### config.mk
export PLATFORM = asap7
export DESIGN_NAME = dma_copy_engine
export DESIGN_NICKNAME = d
export VERILOG_FILES = /design/src/rtl/dma_copy_engine.sv
export SDC_FILE = /design/constraint.sdc
export NUM_CORES = 1
export LEC_CHECK = 0
export ABC_AREA = 1
export ABC_CLOCK_PERIOD_IN_PS = 1419
export BUFFER_PORTS_ARGS = -buffer_cell BUFx4_ASAP7_75t_R
export CAP_MARGIN = 15
export CORE_MARGIN = 1
export CORE_UTILIZATION = 35
export CORNER = WC
export DETAILED_ROUTE_END_ITERATION = 6
export GPL_TIMING_DRIVEN = 1
export PLACE_DENSITY = 0.57
export SYNTH_ARGS = -nofsm -noshare
export SYNTH_HDL_FRONTEND = slang
export SYNTH_SLANG_ARGS = --single-unit
export TNS_END_PERCENT = 1
### constraint.sdc
# times in ps, capacitances in fF
create_clock -name clk -period 1419 [get_ports clk]
set_input_delay 141.9 -clock clk [delete_from_list [all_inputs] [get_ports clk]]
set_output_delay 141.9 -clock clk [all_outputs]
set_load 0.5 [all_outputs]
### src/rtl/dma_copy_engine.sv
// Memory-to-memory byte copy engine: bus master on a single-port memory with registered
// read data. Three cycles per byte (read strobe, read latency, write strobe).
module dma_copy_engine #(
    parameter int ADDR_W = 10,
    parameter int DATA_W = 8,
    parameter int LEN_W  = 11
) (
    input  logic              clk,
    input  logic              rst_out,
    input  logic              start,
    input  logic              abort,
    input  logic [ADDR_W-1:0] src_addr,
    input  logic [ADDR_W-1:0] dst_addr,
    input  logic [LEN_W-1:0]  length,
    output logic              busy,
    output logic              done,
    output logic              aborted,
    output logic [LEN_W-1:0]  bytes_done,
    output logic              mem_ce,
    output logic              mem_nw_r,
    output logic [ADDR_W-1:0] mem_addr,
    output logic [DATA_W-1:0] mem_wdata,
    input  logic [DATA_W-1:0] mem_rdata
);

    typedef enum logic [2:0] {IDLE, RD, LAT, WR, DONE} state_t;

    state_t            state_q;
    logic [ADDR_W-1:0] src_q, src_d;
    logic [ADDR_W-1:0] dst_q, dst_d;
    logic [LEN_W-1:0]  len_q;
    logic [LEN_W-1:0]  bytes_q, bytes_d;
    logic [DATA_W-1:0] wdata_q;
    logic [ADDR_W-1:0] addr_q;
    logic              busy_q, done_q, aborted_q, ce_q, nwr_q;

    // Pointers wrap naturally at 2^ADDR_W.
    always_comb begin
        src_d   = src_q + ADDR_W'(1);
        dst_d   = dst_q + ADDR_W'(1);
        bytes_d = bytes_q + LEN_W'(1);
    end

    // Memory strobes are registered alongside the state they belong to, so they are
    // loaded on the edge that enters RD/WR rather than decoded from the current state.
    always_ff @(posedge clk or negedge rst_out) begin
        if (!rst_out) begin
            state_q   <= IDLE;
            src_q     <= '0;
            dst_q     <= '0;
            len_q     <= '0;
            bytes_q   <= '0;
            wdata_q   <= '0;
            addr_q    <= '0;
            busy_q    <= 1'b0;
            done_q    <= 1'b0;
            aborted_q <= 1'b0;
            ce_q      <= 1'b0;
            nwr_q     <= 1'b0;
        end else begin
            case (state_q)
                IDLE: begin
                    done_q <= 1'b0;
                    ce_q   <= 1'b0;
                    nwr_q  <= 1'b0;
                    if (start) begin
                        src_q     <= src_addr;
                        dst_q     <= dst_addr;
                        len_q     <= length;
                        bytes_q   <= '0;
                        aborted_q <= 1'b0;
                        if (length != '0) begin
                            state_q <= RD;
                            busy_q  <= 1'b1;
                            ce_q    <= 1'b1;
                            addr_q  <= src_addr;
                        end else begin
                            state_q <= DONE;
                            done_q  <= 1'b1;
                        end
                    end
                end
                RD: begin
                    ce_q <= 1'b0;
                    if (abort) begin
                        state_q   <= DONE;
                        busy_q    <= 1'b0;
                        done_q    <= 1'b1;
                        aborted_q <= 1'b1;
                    end else begin
                        state_q <= LAT;
                    end
                end
                LAT: begin
                    wdata_q <= mem_rdata;
                    if (abort) begin
                        state_q   <= DONE;
                        busy_q    <= 1'b0;
                        done_q    <= 1'b1;
                        aborted_q <= 1'b1;
                    end else begin
                        state_q <= WR;
                        ce_q    <= 1'b1;
                        nwr_q   <= 1'b1;
                        addr_q  <= dst_q;
                    end
                end
                WR: begin
                    bytes_q <= bytes_d;
                    src_q   <= src_d;
                    dst_q   <= dst_d;
                    nwr_q   <= 1'b0;
                    // The in-flight write always lands; abort only decides how we finish.
                    if (abort || bytes_d == len_q) begin
                        state_q   <= DONE;
                        busy_q    <= 1'b0;
                        done_q    <= 1'b1;
                        aborted_q <= abort;
                        ce_q      <= 1'b0;
                    end else begin
                        state_q <= RD;
                        ce_q    <= 1'b1;
                        addr_q  <= src_d;
                    end
                end
                DONE: begin
                    done_q  <= 1'b0;
                    state_q <= IDLE;
                end
                default: state_q <= IDLE;
            endcase
        end
    end

    assign busy       = busy_q;
    assign done       = done_q;
    assign aborted    = aborted_q;
    assign bytes_done = bytes_q;
    assign mem_ce     = ce_q;
    assign mem_nw_r   = nwr_q;
    assign mem_addr   = addr_q;
    assign mem_wdata  = wdata_q;

endmodule

==> summary.md, run 1 <==
| Metric | Value |
|---|---|
| Outcome | complete, no violations |
| Ys async rst share | 100% |
| Inserted Clock Buffers | 9 |
| Worst r2r src | state_q[0]$_DFFE_PN0P_ |
| Final core utilization | between 40% and 50% |
| Yosys top cell area share | 38.1% |
| Fmax achieved | around 1300 MHz |
| Share of cells above drive strength 1 | 24.8% |
| Setup TNS | 0 ps |
| Number of buffers added on ports | 76 |
| Final setup vio count | 0 |
| Hold Fails Final Rpt | 0 |
| Leakage | 763 nW |
| Area Overhead vs Synth | 18.7% |
| Post-synth top cells | 94 x INVx1, 68 x DFFASRHQNx1, 46 x AO21x1 |
| Setup bufs post-CTS | 0 |
| Post-placement cell area | 78.6 µm² |
| Crit path required time | 1483 ps |
| Post-synthesis sequential area ratio | between 30% and 40% |
| Final period util | between 50 and 60% |
| Total gr overflow | 0 |
| Number of global-route vias before repair | 4,717 |
| Hold_sp | mem_ce$_DFFE_PN0P_ |
| Hold Crit Depth | 1 |
| CTS root buffer | BUFx4 |
| Unrepaired setup endpoints after global routing | false |
| First-pass GRT wire length | 2330 µm |
| Post-CTS Hold Fix Bufs | 0 |
| Worst vdd ir | between 0.8 and 0.9 mV |
| Setup crit start | state_q[0]$_DFFE_PN0P_ |
| Crit path max fanout | 16 |
| WL per Instance | between 2 and 2.5 µm |
| Reg2reg path depth | 7 |
| Data arrival, critical path | 822 ps |
| Clk Latency, worst-skew pair | 92 ps |
| Htree depth | 3 |
| Die area | 253 µm² |
| Most common cell in the netlist | INVx1 |
| Fin area | 80.2 µm² |
| Die X | 15.9 µm |
| Vias/cell | 6.63 |
| Nets | between 600 and 700 |
| Clk sink count | 68 |
| Fillers | 982 |
| Max-cap viol count | 0 |
| DRC | 0 |
| Top post-synthesis cells by area | DFFASRHQNx1 38%, OAI21x1 6.2%, INVx1 6.1%, AO21x1 6.0%, NOR2x1 4.8% |
| Post-Route WL | 1480 µm |
| Pins over their slew limit | 0 |
| Mapped Area | 67.6 µm² |
| Layout Skew | between 6 and 7 ps |
| R2R Setup Slk | 661 ps |
| Vias | 4,892 |
| FF+latch count, synth | 68 |
| Worst-path cell chain | INVx1 > NOR2x1 > AND2x2 > NOR2x1 > BUFx2 > INVx1 > AO22x1 |
| Mapped Avg Cell Area | 0.133 µm² |
| Worst-Margin Slew | 263 ps |
| Antenna violation net count after detailed routing | 0 |
| Largest area contributor in the netlist | DFFASRHQNx1 |
| Worst R2R End | dst_q[4]$_DFFE_PN0P_ |
| Clock transition at path regs | 32 ps |
| Synth warn | 1 |
| Cell family with most CP delay | buffers and inverters |
| Worst Hold Endpoint | mem_ce$_DFFE_PN0P_ |
| Slew headroom | 17.8% |
| Tmin final | between 700 and 800 ps |
| Min Hold Slack | 83.1 ps |
| Post-synth cell types | 37 |
| DP HPWL | roughly 1100 µm |
| Initial DRC Count | 123 |
| Die height | 15.9 µm |
| CP peak stage delay | 150 ps |
| Row cnt | 51 |
| CTS resizes | 0 |
| GP Congestion | 0.526 |
| PwrDens | about 3000 nW/µm² |
| Worst path depth | 7 |
| Pre-antenna DRT Iters | 3 |
| Starting density of the core | 35.5% |
| Ports | between 70 and 80 |
| CP max-delay cell | DFFASRHQNx1 |
| Core area | 190 µm² |
| Post-Synthesis Cells | 510 |
| Number of antenna diodes | 0 |
| Top FF cell, synth | DFFASRHQNx1 |
| Nature of the critical path startpoint | flip-flop |
| Critical path buffer and inverter count | 3 |
| Gr usage total | 7.39% |
| Setup CP Type | flip-flop to flip-flop |
| Largest net degree at the start of global routing | 69 |
| Max Buffers Root-to-Sink | 2 |
| Worst setup EP type | flip-flop |
| Clock tree from TritonCTS | built |
| Hold Crit Class | flip-flop to flip-flop |
cell usage in the layout, fill, tap and decap left out, drive strengths merged, types with 16 or more instances in the layout:
cell type and count:
TIEHI 68, AOI21 17, AO21 46, INV 97, OAI21 36, NAND2 38
DFFASRHQN 68, NAND3 20, BUF 92, AND2 16, NOR2 43, AND3 27
kinds of logic (layout without fill, tap and decap cells):
logic type,after synthesis,count (layout),synth area share (%)
flops,68,68,38.1
simple gates,160,160,25.5
other cells,1,68,0.0647
xor+xnor,8,8,1.92
compound gates,143,143,23.9
buf+inv,130,189,10.5
worst register-to-register path, stage delays in order, from the launching register on:
cell and delay [ps]:
DFFASRHQNx1 150, INVx1 74, NOR2x1 86, AND2x2 87, NOR2x1 73, BUFx2 92
INVx1 105, AO22x1 64
state kept, by name, summed over array words and instances (netlist names), 3 cells and up:
name / flops
dst_q: 10
len_q: 11
src_q: 10
state_q: 3
mem_wdata: 8
bytes_done: 11
mem_addr: 10
power breakdown:
group	internal, mW	switching, mW	total, mW
Combinational	0.0568	0.0682	0.126
Sequential	0.0678	0.0153	0.0832
Clock	0.0157	0.0153	0.0310
Total	0.140	0.0987	0.240
routing by layer:
| metal | global-route usage, % | vias up | share of wire [%] | routed length [µm] |
|---|---|---|---|---|
| M1 | - | 1843 | - | - |
| M2 | 16.2 | 2718 | 38 | 565 |
| M3 | 15.5 | 273 | 51 | 748 |
| M4 | 2.14 | 58 | 7.4 | 109 |
| M5 | 2.14 | 0 | 3.9 | 57 |
| M6 | 0 | 0 | 0 | 0 |
| M7 | 0 | - | 0 | 0 |
through the flow:
step | instances | power, mW | setup WS (ps)
floorplan | 577 | 0.187 | 864
global placement | 723 | 0.209 | 686
detailed placement | 723 | 0.211 | 667
CTS | 738 | 0.242 | 662
global route | 738 | 0.251 | 621
finish | 738 | 0.240 | 661
final cells by class:
cell class | instances | area (µm²) | area share (%)
clock buffer | 14 | 1.59 | 1.98
clock inverter | 1 | 0.0729 | 0.0909
inverter | 96 | 4.23 | 5.27
multi-input combinational | 311 | 34.7 | 43.3
sequential | 68 | 25.8 | 32.1
tap | 102 | 2.97 | 3.71
tie | 68 | 2.97 | 3.71
timing repair buffer | 78 | 7.90 | 9.85
worst max path at each step:
stage / slack (ps) / to
floorplan: 864 / mem_addr[0]$_DFFE_PN0P_
global placement: 686 / dst_q[4]$_DFFE_PN0P_
detailed placement: 667 / dst_q[4]$_DFFE_PN0P_
CTS: 662 / dst_q[4]$_DFFE_PN0P_
global route: 621 / dst_q[4]$_DFFE_PN0P_
finish: 661 / dst_q[4]$_DFFE_PN0P_
(Power assumes the default switching activity.)
==> inputs of run 2 (changes only) <==
- ABC_CLOCK_PERIOD_IN_PS: 1419 -> 732
- clock period: 1419 -> 732 ps (I/O delays scaled with it)
==> run 2 against run 1 <==
Sequential share of layout area shrank 0.24 points; via count grew 0.78%; clock power grew 110%; core utilization grew 0.32 points; global-route usage grew 0.16 points; sequential power grew 92%; hold slack lost 77 ps; non-clock buffer count grew 6; sequential cell count is the same; die area is the same; critical path type unchanged; largest power group unchanged.
==> summary.md, run 2 (synthesized netlist as in run 1, its figures left out) <==
| Metric | Value |
|---|---|
| Starting density of the core | 35.5% (unchanged) |
| Max Buffers Root-to-Sink | 2 (unchanged) |
| Ports | 77 (unchanged) |
| M4 Usage GRT | 2.22% (was 2.14%) |
| Area Overhead vs Synth | 19.6% (was 18.7%) |
| Max-cap viol count | 0 (unchanged) |
| WL per Instance | 2.03 µm (was 2.00 µm) |
| Worst r2r src | bytes_done[1]$_DFFE_PN0P_ (was state_q[0]$_DFFE_PN0P_) |
| Most frequent cells in the layout | 94 x INVx1, 85 x BUFx4, 68 x DFFASRHQNx1, 68 x TIEHIx1, 46 x AO21x1 (unchanged) |
| Gr usage total | 7.54% (was 7.39%) |
| Worst R2R End | mem_ce$_DFFE_PN0P_ (was dst_q[4]$_DFFE_PN0P_) |
| CTS root buffer | BUFx4 (unchanged) |
| DRC | 0 (unchanged) |
| Power Total | 0.474 mW (was 0.240 mW) |
| CTS resizes | 0 (unchanged) |
| Clock tree from TritonCTS | built (unchanged) |
| Final period util | 91.5% (was 53.4%) |
| Leakage | 775 nW (was 763 nW) |
| Crit path to | mem_ce$_DFFE_PN0P_ (was dst_q[4]$_DFFE_PN0P_) |
| Reg2reg path depth | 12 (was 7) |
| Clock transition at path regs | 33 ps (was 32 ps) |
| DP HPWL | 1170 µm (was 1140 µm) |
| Vias | 4,930 (was 4,892) |
| Die X | 15.9 µm (unchanged) |
| Pre-antenna DRT Iters | 4 (was 3) |
| Share of cells above drive strength 1 | 25.7% (was 24.8%) |
| Most common cell on crit path | OAI21x1 |
| Row cnt | 51 (unchanged) |
| GR Util M2 | 17.0% (was 16.2%) |
| Htree depth | 3 (unchanged) |
| Layout Skew | 5.56 ps (was 6.18 ps) |
| Number of antenna diodes | 0 (unchanged) |
| Slew headroom | 26.3% (was 17.8%) |
| Nature of the critical path startpoint | flip-flop (unchanged) |
| Worst vdd ir | 1.33 mV (was 0.817 mV) |
| Unrepaired setup endpoints after global routing | false (unchanged) |
| Setup bufs post-CTS | 0 (unchanged) |
| Antenna violation net count after detailed routing | 0 (unchanged) |
| Nets | 681 (was 675) |
| Worst-Margin Slew | 236 ps (was 263 ps) |
| R2R Setup Slk | 62 ps (was 661 ps) |
| Worst-path cell chain | NOR2x2 > NAND2x2 > NOR2x2 > NAND2x2 > NOR2x1 > OAI21x1 > AOI21x1 > NAND2x1 > OAI21x1 > OAI21x1 > NAND2x1 > OAI21x1 (was INVx1 > NOR2x1 > AND2x2 > NOR2x1 > BUFx2 > INVx1 > AO22x1) |
| Clk sink count | 68 (unchanged) |
| Initial DRC Count | 107 (was 123) |
| First-pass GRT wire length | 2370 µm (was 2330 µm) |
| Total gr overflow | 0 (unchanged) |
| Data arrival, critical path | 728 ps (was 822 ps) |
| CP max-delay cell | DFFASRHQNx1 (unchanged) |
| Setup CP Type | flip-flop to flip-flop (unchanged) |
| Worst setup EP type | flip-flop (unchanged) |
| GP Congestion | 0.543 (was 0.526) |
| Fmax achieved | 1490 MHz (was 1320 MHz) |
| Post-CTS Hold Fix Bufs | 0 (unchanged) |
| Post-Route WL | 1510 µm (was 1480 µm) |
| Clk Latency, worst-skew pair | 93 ps (was 92 ps) |
| Setup crit start | bytes_done[1]$_DFFE_PN0P_ (was state_q[0]$_DFFE_PN0P_) |
| CP peak stage delay | 137 ps (was 150 ps) |
| GR Util M3 | 15.3% (was 15.5%) |
| Inserted Clock Buffers | 9 (unchanged) |
| Number of global-route vias before repair | 4,767 (was 4,717) |
| Final setup vio count | 0 (unchanged) |
| Crit path required time | 790 ps (was 1483 ps) |
| Number of buffers added on ports | 76 (unchanged) |
| Die area | 253 µm² (unchanged) |
| Top Usage Layer GRT | M2 (unchanged) |
| Hold Crit Class | primary input to async pin (was flip-flop to flip-flop) |
| Largest net degree at the start of global routing | 48 (was 69) |
| Die height | 15.9 µm (unchanged) |
| Hold Fails Final Rpt | 0 (unchanged) |
| Setup TNS | 0 ps (unchanged) |
| Vias/cell | 6.62 (was 6.63) |
| PwrDens | 5870 nW/µm² (was 2990 nW/µm²) |
| Outcome | complete, no violations (unchanged) |
| Crit path max fanout | 11 (was 16) |
| Core area | 190 µm² (unchanged) |
| Tmin final | 670 ps (was 758 ps) |
| Commonest non-fill, non-tap cell in the layout | INVx1 (unchanged) |
| Pins over their slew limit | 0 (unchanged) |
[run 2: changes by cell type in the layout (fill, tap and decap cells not counted), sizes merged]
cell / before / now
BUF: 92 / 98
INV: 97 / 98
[run 2: area by class of cell]
class                           instances  area (µm²)
Fill cell                            1029         110
Multi-Input combinational cell        311        34.7
Sequential cell                        68        25.8
Timing Repair Buffer                   84        8.34
Inverter                               96        4.23
Tap cell                              102        2.97
Tie cell                               68        2.97
Clock buffer                           14        1.68
Clock inverter                          2       0.160
[run 2: metrics by stage]
step | instance area, µm² | instances | utilization [%] | worst slack [ps] | hold WS (ps)
after detailed placement | 79.0 | 729 | 41.5 | 65.0 | 82.8
after global routing | 80.8 | 745 | 42.5 | 34.3 | 4.19
final | 80.8 | 745 | 42.5 | 62.3 | 6.32
after CTS | 80.8 | 745 | 42.5 | 61.4 | 9.16
after global placement | 79.0 | 729 | 41.5 | 73.9 | 82.3
after floorplan | 70.5 | 577 | - | 177 | 45.0
[run 2: layer usage]
| layer | vias to the layer above | routed length [µm] |
|---|---|---|
| M4 | 59 | 104 |
| M7 | - | 0 |
| M2 | 2771 | 594 |
| M5 | 0 | 57 |
| M3 | 244 | 756 |
| M6 | 0 | 0 |
| M1 | 1856 | - |
[run 2: how the worst min path moves through the flow]
| stage | from | endpoint | cells past startpoint | slack (ps) |
|---|---|---|---|---|
| 6_report | rst_out | src_q[2]$_DFFE_PN0P_ | 1 | 6 |
| 5_1_grt | rst_out | src_q[2]$_DFFE_PN0P_ | 1 | 4 |
| 4_1_cts | rst_out | src_q[2]$_DFFE_PN0P_ | 1 | 9 |
| 3_5_place_dp | dst_q[8]$_DFFE_PN0P_ | dst_q[8]$_DFFE_PN0P_ | 1 | 83 |
| 3_3_place_gp | dst_q[8]$_DFFE_PN0P_ | dst_q[8]$_DFFE_PN0P_ | 1 | 82 |
| 2_1_floorplan | rst_out | aborted$_DFFE_PN0P_ | 0 | 45 |
[run 2: critical path: cells and delay by family (launching register included)]
| kind | cells | cell delay, ps |
|---|---|---|
| AO/OA/AOI/OAI | 5 | 207 |
| flip-flops | 1 | 137 |
| AND/OR/NAND/NOR | 7 | 285 |
[run 2: report_power, final]
part	internal (mW)	switching [mW]
combinational	0.112	0.136
sequential	0.131	0.0281
clock	0.0337	0.0316
total	0.277	0.196
==> inputs of run 3 (changes only) <==
- ABC_AREA: 1 -> 0
- CTS_BUF_LIST: default -> BUFx16f_ASAP7_75t_R
==> run 3 against run 2 <==
Sequential cell count is the same; via count fell by 3.6%; count of clock-buffer cells in the layout decreased by 5; critical endpoint is now mem_addr[0]$_DFFE_PN0P_; largest power group unchanged; highest routed layer unchanged.
==> summary.md, run 3 <==
| Metric | Value |
|---|---|
| Antenna violation net count after detailed routing | 0 (unchanged) |
| Share of cells above drive strength 1 | 26.8% (was 25.7%) |
| Post-Synthesis Cells | 470 (was 510) |
| Synth warn | 1 (unchanged) |
| Inserted Clock Buffers | 9 (unchanged) |
| Clk sink count | 68 (unchanged) |
| Core area | 176 µm² (was 190 µm²) |
| Worst vdd ir | 1.61 mV (was 1.33 mV) |
| Clock tree from TritonCTS | built (unchanged) |
| Largest area contributor in the netlist | DFFASRHQNx1 (unchanged) |
| Post-synth top cells | 80 x INVx1, 73 x AO21x1, 68 x DFFASRHQNx1 (was 94 x INVx1, 68 x DFFASRHQNx1, 46 x AO21x1) |
| Psw | 0.196 mW (about the same) |
| Setup WS pre-CTS | 105 ps (was 65.0 ps) |
| Unrepaired setup endpoints after global routing | false (unchanged) |
| DRC | 0 (unchanged) |
| Slew headroom | 13.5% (was 26.3%) |
| GR Util M2 | 17.7% (was 17.0%) |
| Total gr overflow | 0 (unchanged) |
| Nature of the critical path startpoint | flip-flop (unchanged) |
| CTS resizes | 0 (unchanged) |
| Post-synthesis sequential area ratio | 41.2% (was 38.1%) |
| Outcome | complete, no violations (unchanged) |
| CP peak stage delay | 109 ps (was 137 ps) |
| Crit path required time | 762 ps (was 790 ps) |
| Max Buffers Root-to-Sink | 2 (unchanged) |
| GP Congestion | 0.548 (was 0.543) |
| Top FF cell, synth | DFFASRHQNx1 (unchanged) |
| CP max-delay cell | DFFASRHQNx1 (unchanged) |
| CTS root buffer | BUFx16f (was BUFx4) |
| WL per Instance | 1.98 µm (was 2.03 µm) |
| Max-cap viol count | 0 (unchanged) |
| Clock transition at path regs | 13 ps (was 33 ps) |
| Clock Power Share | 18.5% (was 13.8%) |
| Row cnt | 49 (was 51) |
| Setup TNS | 0 ps (unchanged) |
| First-pass GRT wire length | 2200 µm (was 2370 µm) |
| Vias/cell | 6.72 (was 6.62) |
| Gr usage total | 7.44% (was 7.54%) |
| Post-synth cell types | 36 (was 37) |
| Initial DRC Count | 110 (was 107) |
| Reg2reg path depth | 7 (was 12) |
| Worst-Margin Slew | 277 ps (was 236 ps) |
| Yosys top cell area share | 41.2% (was 38.1%) |
| Post-Route WL | 1400 µm (was 1510 µm) |
| Logic pwr share | 50.6% (was 52.6%) |
| Final period util | 86.1% (was 91.5%) |
| Area Overhead vs Synth | 24.5% (was 19.6%) |
| Crit path max fanout | 8 (was 11) |
| Tmin final | 631 ps (was 670 ps) |
| Hold Crit Class | primary input to async pin (unchanged) |
| PwrDens | 6980 nW/µm² (was 5870 nW/µm²) |
| Sw Ratio | 35.9% (was 41.4%) |
| Number of buffers added on ports | 76 (unchanged) |
| Leakage | 789 nW (was 775 nW) |
| Ys async rst share | 100% (unchanged) |
| R2R Setup Slk | 101 ps (was 62 ps) |
| DP HPWL | 1060 µm (was 1170 µm) |
| Sequential Power Share | 30.9% (was 33.6%) |
| Min Hold Slack | 45.1 ps (was 6.32 ps) |
| Nets | 651 (was 681) |
| Worst Setup Slack, final | 101 ps (was 62.3 ps) |
| Most frequent cells in the layout | 82 x INVx1, 76 x BUFx4, 73 x AO21x1 (was 94 x INVx1, 85 x BUFx4, 68 x DFFASRHQNx1, 68 x TIEHIx1, 46 x AO21x1) |
| Most common cell on crit path | OR5x1 (was OAI21x1) |
| Clk Latency, worst-skew pair | 65 ps (was 93 ps) |
| Fmax achieved | 1590 MHz (was 1490 MHz) |
| Layout Skew | 4.81 ps (was 5.56 ps) |
| Die area | 236 µm² (was 253 µm²) |
| Ports | 77 (unchanged) |
| Number of antenna diodes | 0 (unchanged) |
| Worst r2r src | bytes_done[3]$_DFFE_PN0P_ (was bytes_done[1]$_DFFE_PN0P_) |
| Fin cells | 707 (was 745) |
| Vias | 4,754 (was 4,930) |
| Top Usage Layer GRT | M2 (unchanged) |
| Final setup vio count | 0 (unchanged) |
| Data arrival, critical path | 660 ps (was 728 ps) |
| Top post-synthesis cells by area | DFFASRHQNx1 41%, AO21x1 10%, INVx1 5.6%, NOR2x1 3.6%, AO32x1 3.5% (was DFFASRHQNx1 38%, OAI21x1 6.2%, INVx1 6.1%, AO21x1 6.0%, NOR2x1 4.8%) |
| # placed instances | 695 (was 729) |
| Worst R2R End | mem_addr[0]$_DFFE_PN0P_ (was mem_ce$_DFFE_PN0P_) |
| Worst setup EP type | flip-flop (unchanged) |
| Post-CTS Hold Fix Bufs | 0 (unchanged) |
| Setup CP Type | flip-flop to flip-flop (unchanged) |
| GR Util M3 | 14.0% (was 15.3%) |
| Mapped Avg Cell Area | 0.133 µm² (about the same) |
| Die height | 15.4 µm (was 15.9 µm) |
| M4 Usage GRT | 1.94% (was 2.22%) |
| Most common cell in the netlist | INVx1 (unchanged) |
| Pint | 0.348 mW (was 0.277 mW) |
| Power Total | 0.544 mW (was 0.474 mW) |
| Die X | 15.4 µm (was 15.9 µm) |
| Number of global-route vias before repair | 4,460 (was 4,767) |
| Cell family with most CP delay | simple AND/OR/NAND/NOR gates (unchanged) |
| Pre-antenna DRT Iters | 4 (unchanged) |
| FF+latch count, synth | 68 (unchanged) |
| Hold Fails Final Rpt | 0 (unchanged) |
| Commonest non-fill, non-tap cell in the layout | INVx1 (unchanged) |
| Starting density of the core | 35.5% (about the same) |
| Setup bufs post-CTS | 0 (unchanged) |
| Mapped Area | 62.6 µm² (was 67.6 µm²) |
| Largest net degree at the start of global routing | 45 (was 48) |
| Worst-path cell chain | OR5x1 > OR5x1 > XNOR2x1 > OR4x1 > OA31x2 > OAI21x1 > AO21x1 (was NOR2x2 > NAND2x2 > NOR2x2 > NAND2x2 > NOR2x1 > OAI21x1 > AOI21x1 > NAND2x1 > OAI21x1 > OAI21x1 > NAND2x1 > OAI21x1) |
| Pins over their slew limit | 0 (unchanged) |
| Critical path buffer and inverter count | 0 (unchanged) |
| Htree depth | 3 (unchanged) |
run 3: cell types whose count changed in the layout (fill, tap and decap cells not counted), moves of 12 or more:
cell,previous run,this run
OAI21x1,36,7
AO21x1,46,73
NAND3x1,19,3
NAND2x2,14,0
INVx1,94,82
OA21x2,4,16
run 3: power groups by stage:
| stage | logic (mW) | registers (mW) | clock network [mW] |
|---|---|---|---|
| 6_report | 0.275 | 0.168 | 0.101 |
| 5_1_grt | 0.291 | 0.172 | 0.105 |
| 4_1_cts | 0.277 | 0.169 | 0.103 |
| 3_5_place_dp | 0.276 | 0.170 | 0 |
| 3_3_place_gp | 0.273 | 0.169 | 0 |
| 2_1_floorplan | 0.227 | 0.161 | 0 |
run 3: cell families (layout without fill, tap and decap cells):
| logic type | count (synthesis) | count (layout) | synth area share, % |
|---|---|---|---|
| AOI/OAI and AO/OA | 151 | 151 | 26.1 |
| xor gates and xnor gates | 22 | 22 | 5.66 |
| buffers and inverters | 107 | 179 | 8.88 |
| DFF | 68 | 68 | 41.2 |
| other | 1 | 68 | 0.0699 |
| and+or+nand+nor | 121 | 121 | 18.1 |
run 3: metal layers:
metal | part of all wire, % | wire [µm]
M7 | 0 | 0
M6 | 0 | 0
M5 | 4.3 | 60
M4 | 9.4 | 132
M3 | 46 | 639
M2 | 40 | 566
run 3: how the worst max path moves through the flow:
| stage | endpoint | startpoint | slack [ps] | cells after the start |
|---|---|---|---|---|
| finish | mem_addr[0]$_DFFE_PN0P_ | bytes_done[3]$_DFFE_PN0P_ | 101 | 7 |
| CTS | mem_addr[0]$_DFFE_PN0P_ | bytes_done[3]$_DFFE_PN0P_ | 101 | 7 |
| detailed placement | mem_addr[9]$_DFFE_PN0P_ | bytes_done[3]$_DFFE_PN0P_ | 105 | 7 |
| floorplan | mem_addr[0]$_DFFE_PN0P_ | bytes_done[0]$_DFFE_PN0P_ | 115 | 8 |
| global route | mem_addr[0]$_DFFE_PN0P_ | bytes_done[4]$_DFFE_PN0P_ | 84 | 7 |
| global placement | mem_addr[0]$_DFFE_PN0P_ | bytes_done[4]$_DFFE_PN0P_ | 110 | 7 |
run 3: worst reg2reg max path, stage delays in order (launching register included):
cell and delay, ps:
DFFASRHQNx1 109, OR5x1 101, OR5x1 103, XNOR2x1 42, OR4x1 60, OA31x2 49
OAI21x1 81, AO21x1 52
run 3: layout make-up:
type,count,area [µm²]
fillers,953,98.5
multi-input cells,294,31.2
flip-flops and latches,68,25.8
repair buffers,86,8.50
inverters,81,3.59
tie cells,68,2.97
clock buffers,9,2.89
well taps,98,2.86
clock inverters,3,0.146
run 3: per-stage QoR:
stage / cell area [µm²] / util, %
floorplan: 65.5 / -
global placement: 74.9 / 42.4
detailed placement: 74.9 / 42.4
CTS: 77.9 / 44.2
global route: 77.9 / 44.2
finish: 77.9 / 44.2
